===== src/rtl/piso_tx.sv =====
// Parallel-in/serial-out transmitter with a valid/ready load handshake.
// An optional advance strobe gates each bit step, like a flip-flop enable.
module piso_tx #(
   parameter int WIDTH     = 8,
   parameter int USE_EN    = 1,
   parameter int LSB_FIRST = 1
) (
   input  logic             clk,
   input  logic             rst,
   input  logic             en,
   input  logic [WIDTH-1:0] din,
   input  logic             din_valid,
   output logic             din_ready,
   output logic             sout,
   output logic             sout_valid,
   output logic             busy,
   output logic             done
);

   localparam int CW = $clog2(WIDTH);
   localparam logic [CW-1:0] LAST = CW'(WIDTH - 1);

   typedef enum logic [1:0] {IDLE, SHIFT, DONE} state_t;

   state_t           state;
   logic [WIDTH-1:0] shreg;
   logic [CW-1:0]    cnt;

   logic             advance;
   logic [WIDTH-1:0] shreg_next;
   logic             first_bit;
   logic             next_bit;

   assign advance    = (USE_EN != 0) ? en : 1'b1;
   assign shreg_next = (LSB_FIRST != 0) ? (shreg >> 1) : (shreg << 1);
   assign first_bit  = (LSB_FIRST != 0) ? din[0] : din[WIDTH-1];
   assign next_bit   = (LSB_FIRST != 0) ? shreg_next[0] : shreg_next[WIDTH-1];

   // Outputs are registered alongside the state so each one reflects the
   // state being entered; sout is preloaded with the bit that will be shown.
   always_ff @(posedge clk) begin
      if (!rst) begin
         state      <= IDLE;
         shreg      <= '0;
         cnt        <= '0;
         din_ready  <= 1'b1;
         sout       <= 1'b0;
         sout_valid <= 1'b0;
         busy       <= 1'b0;
         done       <= 1'b0;
      end else begin
         case (state)
            IDLE: begin
               if (din_valid) begin
                  state      <= SHIFT;
                  shreg      <= din;
                  cnt        <= '0;
                  din_ready  <= 1'b0;
                  busy       <= 1'b1;
                  sout_valid <= 1'b1;
                  sout       <= first_bit;
               end
            end
            SHIFT: begin
               if (advance) begin
                  if (cnt == LAST) begin
                     state      <= DONE;
                     busy       <= 1'b0;
                     sout_valid <= 1'b0;
                     sout       <= 1'b0;
                     done       <= 1'b1;
                  end else begin
                     shreg <= shreg_next;
                     cnt   <= cnt + 1'b1;
                     sout  <= next_bit;
                  end
               end
            end
            DONE: begin
               state     <= IDLE;
               done      <= 1'b0;
               din_ready <= 1'b1;
            end
            default: begin
               state      <= IDLE;
               din_ready  <= 1'b1;
               busy       <= 1'b0;
               sout_valid <= 1'b0;
               sout       <= 1'b0;
               done       <= 1'b0;
            end
         endcase
      end
   end

endmodule


===== config.mk =====
export PLATFORM = asap7
export DESIGN_NAME = piso_tx
export DESIGN_NICKNAME = d
export VERILOG_FILES = /design/src/rtl/piso_tx.sv
export SDC_FILE = /design/constraint.sdc
export NUM_CORES = 1
export LEC_CHECK = 0
export BUFFER_PORTS_ARGS = -buffer_cell BUFx2_ASAP7_75t_R
export CAP_MARGIN = 20
export CORE_UTILIZATION = 49
export CORNER = BC
export CTS_BUF_LIST = BUFx16f_ASAP7_75t_R
export CTS_CLUSTER_SIZE = 40
export DETAILED_ROUTE_END_ITERATION = 8
export PLACE_DENSITY = 0.75
export SLEW_MARGIN = 30
export SYNTH_ARGS = -nofsm -noshare
export SYNTH_HDL_FRONTEND = slang
export SYNTH_SLANG_ARGS = --single-unit
export TNS_END_PERCENT = 10

===== constraint.sdc =====
# times in ps, capacitances in fF
create_clock -name clk -period 135 [get_ports clk]
set_input_delay 27 -clock clk [delete_from_list [all_inputs] [get_ports clk]]
set_output_delay 27 -clock clk [all_outputs]
set_load 5 [all_outputs]

==> flow_summary.toml, run 1 <==
[run_status]
status = "finished, violations left"
violations = "setup timing"

[timing]
hold_ws_ps = 15.3
hold_viol = 0
max_slew_margin = 0.868
rsz0062_at_grt = "true"
tns_ps = -130
skew_ps = 1.31
layout_min_cycle_time_ps = 148
setup_viol = 14
drv_slew = 0
max_slew.worst_pin.slew_ps = 42.4
max_freq_ghz = 6.76
post-route-period-util = 1.10
setup_slack_ps = -12.9

[worst_setup_path]
cp_max_fo = 10
path_class = "flop to flop"
cp-end-kind = "flop"
critPathLaunchType = "flop"
critPathArrivalTime_ps = 165
critical_path_required_ps = 153

[placement]
place_congestion = 0.475
placed_cell_area_um2 = 15.0
hpwlAfterDp_um = 175
io_buffers = 16

[clock_tree]
clk_latency_ps = 28
cts_buffer_depth = 2
h-tree-depth = 1
cts_sinks = 16
cts_buffers = 3
root_buffer = "BUFx16f"
clk_pin_slew_ps = 7
cts_hold_buf = 0
cts_tree = "built"

[synthesis]
yosysUniqueCellTypes = 22
synth_fp_nets = 114
synth.cell_area_um2 = 12.3
syn_area_per_cell_um2 = 0.121
yosysSeqAreaShare = 0.380
netlist_instances = 102
synth_seq_cells = 16
yosysWarningCount = 1

[run]
drv_cap = 0

[floorplanning]
die_y_um = 7.01
start_util = 0.509
coreArea_um2 = 24.1
ios = 17
die_area_um2 = 49.1
die-width_um = 7.01
rows = 18

[cells_and_area]
num_antenna_cells = 0
drive_above_1_share = 0.454
nNetsFinal = 143
final_cell_area_um2 = 16.4
final_cell_mix = "16 x INVx1, 16 x BUFx2, 15 x DFFHQNx1"
postLayoutCoreUtil = 0.678
area_delta_synth_final_pct = 33.1
fill_cells = 123

[min_path]
hold_path.class = "input pin to flop"

[global_routing]
gr-total-overflow = 0
busiest_layer = "M2"
grt_use_m4 = 0.0286
track_usage = 0.0627
grtUsagem3 = 0.122
grt_pass1_wl_um = 391
grt_pass1_vias = 966
grt_start_max_net_pins = 20
grtUsagem2 = 0.132

[routing]
via_per_inst = 6.18
drc = 0
wl_per_cell_um = 1.46
ant_nets = 0
routed_wl_um = 242
drt_iter0_markers = 22
wl_m3_um = 118
drt-m2-wl_um = 87
wl_m4_um = 25
vias = 1026
drtPass1Iterations = 2

[pwr]
power_mw = 0.603
ir_drop_uv = 26200
power_per_cell_area_nw_per_um2 = 36900
leakage_nw = 10.5
-- synthesized netlist by cell type (all sizes together) --
cell | number | area [um^2]
AND5 | 1 | 0.117
NOR2 | 1 | 0.0875
OR3 | 3 | 0.262
AO21 | 12 | 1.05
AND2 | 4 | 0.350
NAND2 | 4 | 0.408
AO211 | 1 | 0.233
AND4 | 1 | 0.102
AOI21 | 1 | 0.117
AO221 | 1 | 0.146
INV | 18 | 0.816
OA21 | 2 | 0.204
AND3 | 13 | 1.14
OA211 | 11 | 1.28
OAI21 | 3 | 0.350
BUF | 7 | 0.612
DFFHQN | 16 | 4.67
AO32 | 3 | 0.350
-- kinds of logic after synthesis --
group,after synthesis,synth area share
compound gates,34,0.304
buf+inv,25,0.116
flops,16,0.380
simple gates,27,0.200
-- state kept, by name, indices dropped and copies added, names as in the netlist --
| name | count |
|---|---|
| din_ready | 1 |
| cnt | 3 |
| state | 2 |
| done | 1 |
| busy | 1 |
| sout | 1 |
| shreg | 7 |
-- final cells by class --
cell class	instances	area (um^2)	area share
Sequential cell	16	4.68	0.286
Timing Repair Buffer	30	2.42	0.148
Multi-Input combinational cell	62	6.37	0.389
Tap cell	36	1.05	0.0642
Clock buffer	3	0.962	0.0588
Inverter	18	0.816	0.0499
Clock inverter	1	0.0583	0.00357
-- stage by stage --
step,worst slack (ps),instances
floorplan,-16.7,102
global placement,-16.8,160
finish,-12.9,166
detailed placement,-17.3,160
global route,-15.9,166
CTS,-10.6,166
-- metal layers --
metal / up-vias / share of wire
M1: 413 / -
M2: 526 / 0.36
M3: 73 / 0.49
M4: 14 / 0.10
M5: 0 / 0.045
M6: 0 / 0
M7: - / 0
-- final timing paths --
kind                               from                     to  slack (ps)  cells after the start
hold reg to reg       done$_SDFFE_PN0P_      done$_SDFFE_PN0P_          48                      2
hold / removal                   din[7]  shreg[7]$_SDFFE_PN0P_          15                      2
setup / recovery  state[0]$_SDFFE_PN0P_  shreg[1]$_SDFFE_PN0P_         -13                      4
setup reg to reg  state[0]$_SDFFE_PN0P_  shreg[1]$_SDFFE_PN0P_         -13                      4
-- report_power, final --
part	internal (mW)	switching, mW	total [mW]	leakage [nW]
Combinational	0.0594	0.0557	0.115	6.86
Clock	0.205	0.0787	0.284	1.01
Sequential	0.199	0.00547	0.204	2.61
-- critical path, cell delays in order, from the launching register on --
cell,delay (ps)
DFFHQNx1,42
AND2x2,22
AO211x2,27
NAND2x2,21
OA211x2,23
-- what timing repair did --
item / 4_1_cts / 5_1_grt
pin swaps: 5 / 0
setup endpoints to repair: 13 / 14
gates cloned: 1 / 0
setup buffers: 1 / 0
resized for setup: 2 / 2
Note: power is estimated with default switching activity, not from simulation.
==> inputs of run 2 (changes only) <==
- CORE_ASPECT_RATIO: default -> 1.1
- SETUP_SLACK_MARGIN: default -> 50.0
==> flow_summary.toml, run 2 (same netlist as run 1, synthesis figures left out) <==
[run_status]
status = "finished, violations left"
violations = "setup timing"

[worst_setup_path]
r2r_start = "cnt[1]$_SDFFE_PN0P_"
path_class = "flop to flop"
critPathArrivalTime_ps = 171
cp_max_fo = 3
critPathLaunchType = "flop"
cp-end-kind = "flop"
rr_worst_depth = 5
critical_path_required_ps = 158
rrSetupSlack_ps = -13
rr_endpoint = "sout$_SDFFE_PN0P_"

[clock_tree]
cts_tree = "built"
clk_latency_ps = 28
cts_buffer_depth = 2
h-tree-depth = 1
cts_buffers = 3
clk_pin_slew_ps = 7
root_buffer = "BUFx16f"
cts_sinks = 16

[routing]
via_per_inst = 6.13
routed_wl_um = 257
ant_nets = 0
drtPass1Iterations = 4
drt_iter0_markers = 41
drc = 0
wl_per_cell_um = 1.50
vias = 1048

[floorplanning]
rows = 19
die-width_um = 6.78
die_y_um = 7.25
ios = 17
coreArea_um2 = 24.1
start_util = 0.510
die_area_um2 = 49.1

[timing]
max_freq_ghz = 6.75
tns_ps = -132
hold_viol = 0
skew_ps = 1.22
max_slew.worst_pin.slew_ps = 42.3
post-route-period-util = 1.10
max_slew_margin = 0.868
layout_min_cycle_time_ps = 148
drv_slew = 0
rsz0062_at_grt = "true"
setup_viol = 15
setup_slack_ps = -13.1

[placement]
io_buffers = 16
hpwlAfterDp_um = 173
place_congestion = 0.462
pre_cts_ws_ps = -18.3
placed_cells = 163

[cells_and_area]
final_cell_mix = "21 x BUFx3, 16 x INVx1, 15 x DFFHQNx1"
final_common_cell = "BUFx3"
largest_reg_flops = 7
num_antenna_cells = 0
area_delta_synth_final_pct = 38.3
largest-register = "shreg"
top_regs = "shreg x7, cnt x3, state x2"
nNetsFinal = 147
fin_cells = 171
drive_above_1_share = 0.459

[pwr]
p_int_mw = 0.467
swShare = 0.225
pwr-share-clk = 0.455
leakage_nw = 11.1
ir_drop_uv = 17500
p_comb_frac = 0.205
power_per_cell_area_nw_per_um2 = 35500
seq_power_share = 0.339
switchingPower_mw = 0.136

[global_routing]
grt_start_max_net_pins = 20
grt_pass1_wl_um = 430
track_usage = 0.0728
grt_pass1_vias = 1048
gr-total-overflow = 0

[run]
drv_cap = 0

[min_path]
worstHoldPathCells = 2
hold_path.class = "input pin to flop"
worstHoldEndpoint = "shreg[7]$_SDFFE_PN0P_"
hold_start = "din[7]"
[run 2: power by group through the flow]
stage          Combinational, mW  Clock, mW  Sequential [mW]
4_1_cts                    0.124      0.274            0.205
5_1_grt                    0.129      0.285            0.205
3_3_place_gp               0.112          0            0.208
6_report                   0.124      0.275            0.205
3_5_place_dp               0.113          0            0.208
2_1_floorplan             0.0839          0            0.208
[run 2: layout make-up]
class	instances	area, um^2
fill	127	7.10
multi-input combinational	63	6.65
sequential	16	4.68
timing repair buffer	33	2.78
tap	38	1.11
clock buffer	3	0.962
inverter	18	0.816
[run 2: how the worst max path moves through the flow]
stage,from,to,slack [ps]
after floorplan,cnt[0]$_SDFFE_PN0P_,shreg[1]$_SDFFE_PN0P_,-17
after global placement,state[0]$_SDFFE_PN0P_,cnt[1]$_SDFFE_PN0P_,-15
after detailed placement,state[0]$_SDFFE_PN0P_,cnt[1]$_SDFFE_PN0P_,-18
after CTS,state[0]$_SDFFE_PN0P_,cnt[1]$_SDFFE_PN0P_,-12
after global routing,state[0]$_SDFFE_PN0P_,cnt[1]$_SDFFE_PN0P_,-18
final,cnt[1]$_SDFFE_PN0P_,sout$_SDFFE_PN0P_,-13
[run 2: layer usage]
metal,wire [um],GRT usage
M6,0,0
M5,12,0.0296
M4,27,0.0233
M7,0,0
M2,80,0.137
M3,136,0.163
[run 2: critical path, stage by stage, from the launching register on]
cell and delay, ps:
DFFHQNx1 37, OR3x1 28, BUFx3 16, AND3x1 15, AO221x1 21, OA211x2 25
[run 2: per-stage QoR]
step / utilization / hold slack [ps] / area (um^2) / total power, mW
6_report: 0.705 / 15.2 / 17.0 / 0.603
2_1_floorplan: - / 31.8 / 12.3 / 0.292
3_5_place_dp: 0.632 / 44.1 / 15.2 / 0.321
5_1_grt: 0.705 / 14.6 / 17.0 / 0.619
3_3_place_gp: 0.632 / 44.1 / 15.2 / 0.320
4_1_cts: 0.705 / 15.2 / 17.0 / 0.603
[run 2: repair_timing]
action,4_1_cts,5_1_grt
setup buffers,2,0
endpoints found under the setup margin,21,21
hold buffers,0,0
gates cloned,3,0
pin swaps,12,4
resized for setup,9,0
==> inputs of run 3 (changes only) <==
- CORE_MARGIN: default -> 1
- CORE_UTILIZATION: 49 -> 51
- CTS_BUF_LIST: BUFx16f_ASAP7_75t_R -> BUFx4_ASAP7_75t_R
- PLACE_DENSITY: 0.75 -> 0.78
==> flow_summary.toml, run 3 (same netlist as run 1, synthesis figures left out) <==
[routing]
ant_nets = 0
routed_wl_um = 260
wl_per_cell_um = 1.54
wl_m4_um = 28
vias = 1075
drt-m2-wl_um = 86
drc = 0
drtPass1Iterations = 3
wl_m3_um = 128
via_per_inst = 6.36
drt_iter0_markers = 27

[timing]
max_freq_ghz = 6.83
setup_slack_ps = -11.4
max_slew_margin = 0.870
layout_min_cycle_time_ps = 146
post-route-period-util = 1.08
hold_viol = 0
skew_ps = 1.67
tns_ps = -118
rsz0062_at_grt = "true"
max_slew.worst_pin.slew_ps = 41.6
drv_slew = 0
setup_viol = 15

[global_routing]
grt_pass1_wl_um = 436
track_usage = 0.0733
grtUsagem2 = 0.152
grt_use_m4 = 0.0228
grtUsagem3 = 0.146
grt_pass1_vias = 1082
busiest_layer = "M2"
grt_start_max_net_pins = 20
gr-total-overflow = 0

[min_path]
hold_start = "din[7]"
hold_path.class = "input pin to flop"

[clock_tree]
cts_hold_buf = 0
h-tree-depth = 1
cts_tree = "built"
cts_sinks = 16
clk_pin_slew_ps = 14
root_buffer = "BUFx4"
cts_buffer_depth = 2
clk_latency_ps = 37
cts_buffers = 3

[floorplanning]
ios = 17
die_area_um2 = 47.7
start_util = 0.545
rows = 18
coreArea_um2 = 22.6
die_y_um = 7.15
die-width_um = 6.68

[worst_setup_path]
path_class = "flop to flop"
critPathBufInv = 0
cpPeakStageDelay_ps = 46
r2r_start = "state[0]$_SDFFE_PN0P_"
critical_path.cell_chain = "AND2x2 -> AO211x2 -> NAND2x2 -> OA211x2"
crit_family = "compound AO/OA/AOI/OAI gates"
crit_slowest_cell = "DFFHQNx1"
cp_max_fo = 8
crit_start = "state[0]$_SDFFE_PN0P_"
cp-end-kind = "flop"
critPathLaunchType = "flop"
critPathArrivalTime_ps = 177
critical_path_required_ps = 166

[placement]
pre_cts_ws_ps = -18.4
placed_cells = 161
hpwlAfterDp_um = 173
io_buffers = 16
place_congestion = 0.478

[cells_and_area]
nNetsFinal = 147
largest-register = "shreg"
largest_reg_flops = 7
final_cell_mix = "20 x BUFx3, 16 x INVx1, 15 x DFFHQNx1"
area_delta_synth_final_pct = 33.0
fill_cells = 121
num_antenna_cells = 0
final_common_cell = "BUFx3"
top_regs = "shreg x7, cnt x3, state x2"
drive_above_1_share = 0.459
fin_cells = 169

[run]
drv_cap = 0

[run_status]
status = "finished, violations left"
violations = "setup timing"

[pwr]
power_per_cell_area_nw_per_um2 = 26800
leakage_nw = 10.3
ir_drop_uv = 8670
run 3: cell types whose count changed in the layout (fill, tap and decap cells not counted):
cell	before	now
BUFx3	21	20
BUFx16f	3	0
BUFx6f	1	2
BUFx4	0	3
run 3: timing repair:
item,in CTS,in global routing
setup endpoints to repair,21,21
resized for setup,8,2
cloned,3,0
endpoints found under the hold margin,0,0
setup buffers,2,0
pin swaps,17,2
run 3: layer usage:
metal | part of all wire | up-vias
M1 | - | 423
M2 | 0.33 | 545
M3 | 0.49 | 89
M4 | 0.11 | 18
M5 | 0.062 | 0
M6 | 0 | 0
M7 | 0 | -
run 3: layout make-up:
class	count	area (um^2)	area share
Clock buffer	3	0.306	0.0187
Multi-Input combinational cell	63	6.65	0.407
Tap cell	36	1.05	0.0642
Inverter	18	0.816	0.0500
Sequential cell	16	4.68	0.286
Timing Repair Buffer	33	2.84	0.174
run 3: worst reg2reg max path, delay by kind of cell (launching register included):
| kind | cells | stage delay (ps) |
|---|---|---|
| AOI/OAI and AO/OA | 2 | 50 |
| DFF | 1 | 46 |
| and+or+nand+nor | 2 | 44 |
run 3: path summary, 6_finish.rpt:
check / to / slack [ps] / cells past startpoint
worst min register to register: done$_SDFFE_PN0P_ / 46 / 2
worst max-delay path: shreg[4]$_SDFFE_PN0P_ / -11 / 4
worst max register to register: shreg[4]$_SDFFE_PN0P_ / -11 / 4
worst min-delay path: shreg[7]$_SDFFE_PN0P_ / 3 / 2
run 3: power by group:
part / internal [mW] / total [mW] / switching, mW
Combinational: 0.0677 / 0.127 / 0.0595
Sequential: 0.197 / 0.202 / 0.00577
Clock: 0.0535 / 0.109 / 0.0556
Total: 0.318 / 0.439 / 0.121
run 3: stage by stage:
step / utilization / cell area, um^2 / power (mW) / hold WS (ps)
after global placement: 0.672 / 15.2 / 0.321 / 44.2
after detailed placement: 0.672 / 15.2 / 0.322 / 44.3
final: 0.724 / 16.3 / 0.439 / 3.44
after floorplan: - / 12.3 / 0.292 / 31.8
after global routing: 0.724 / 16.3 / 0.451 / 3.25
after CTS: 0.721 / 16.3 / 0.436 / 3.92
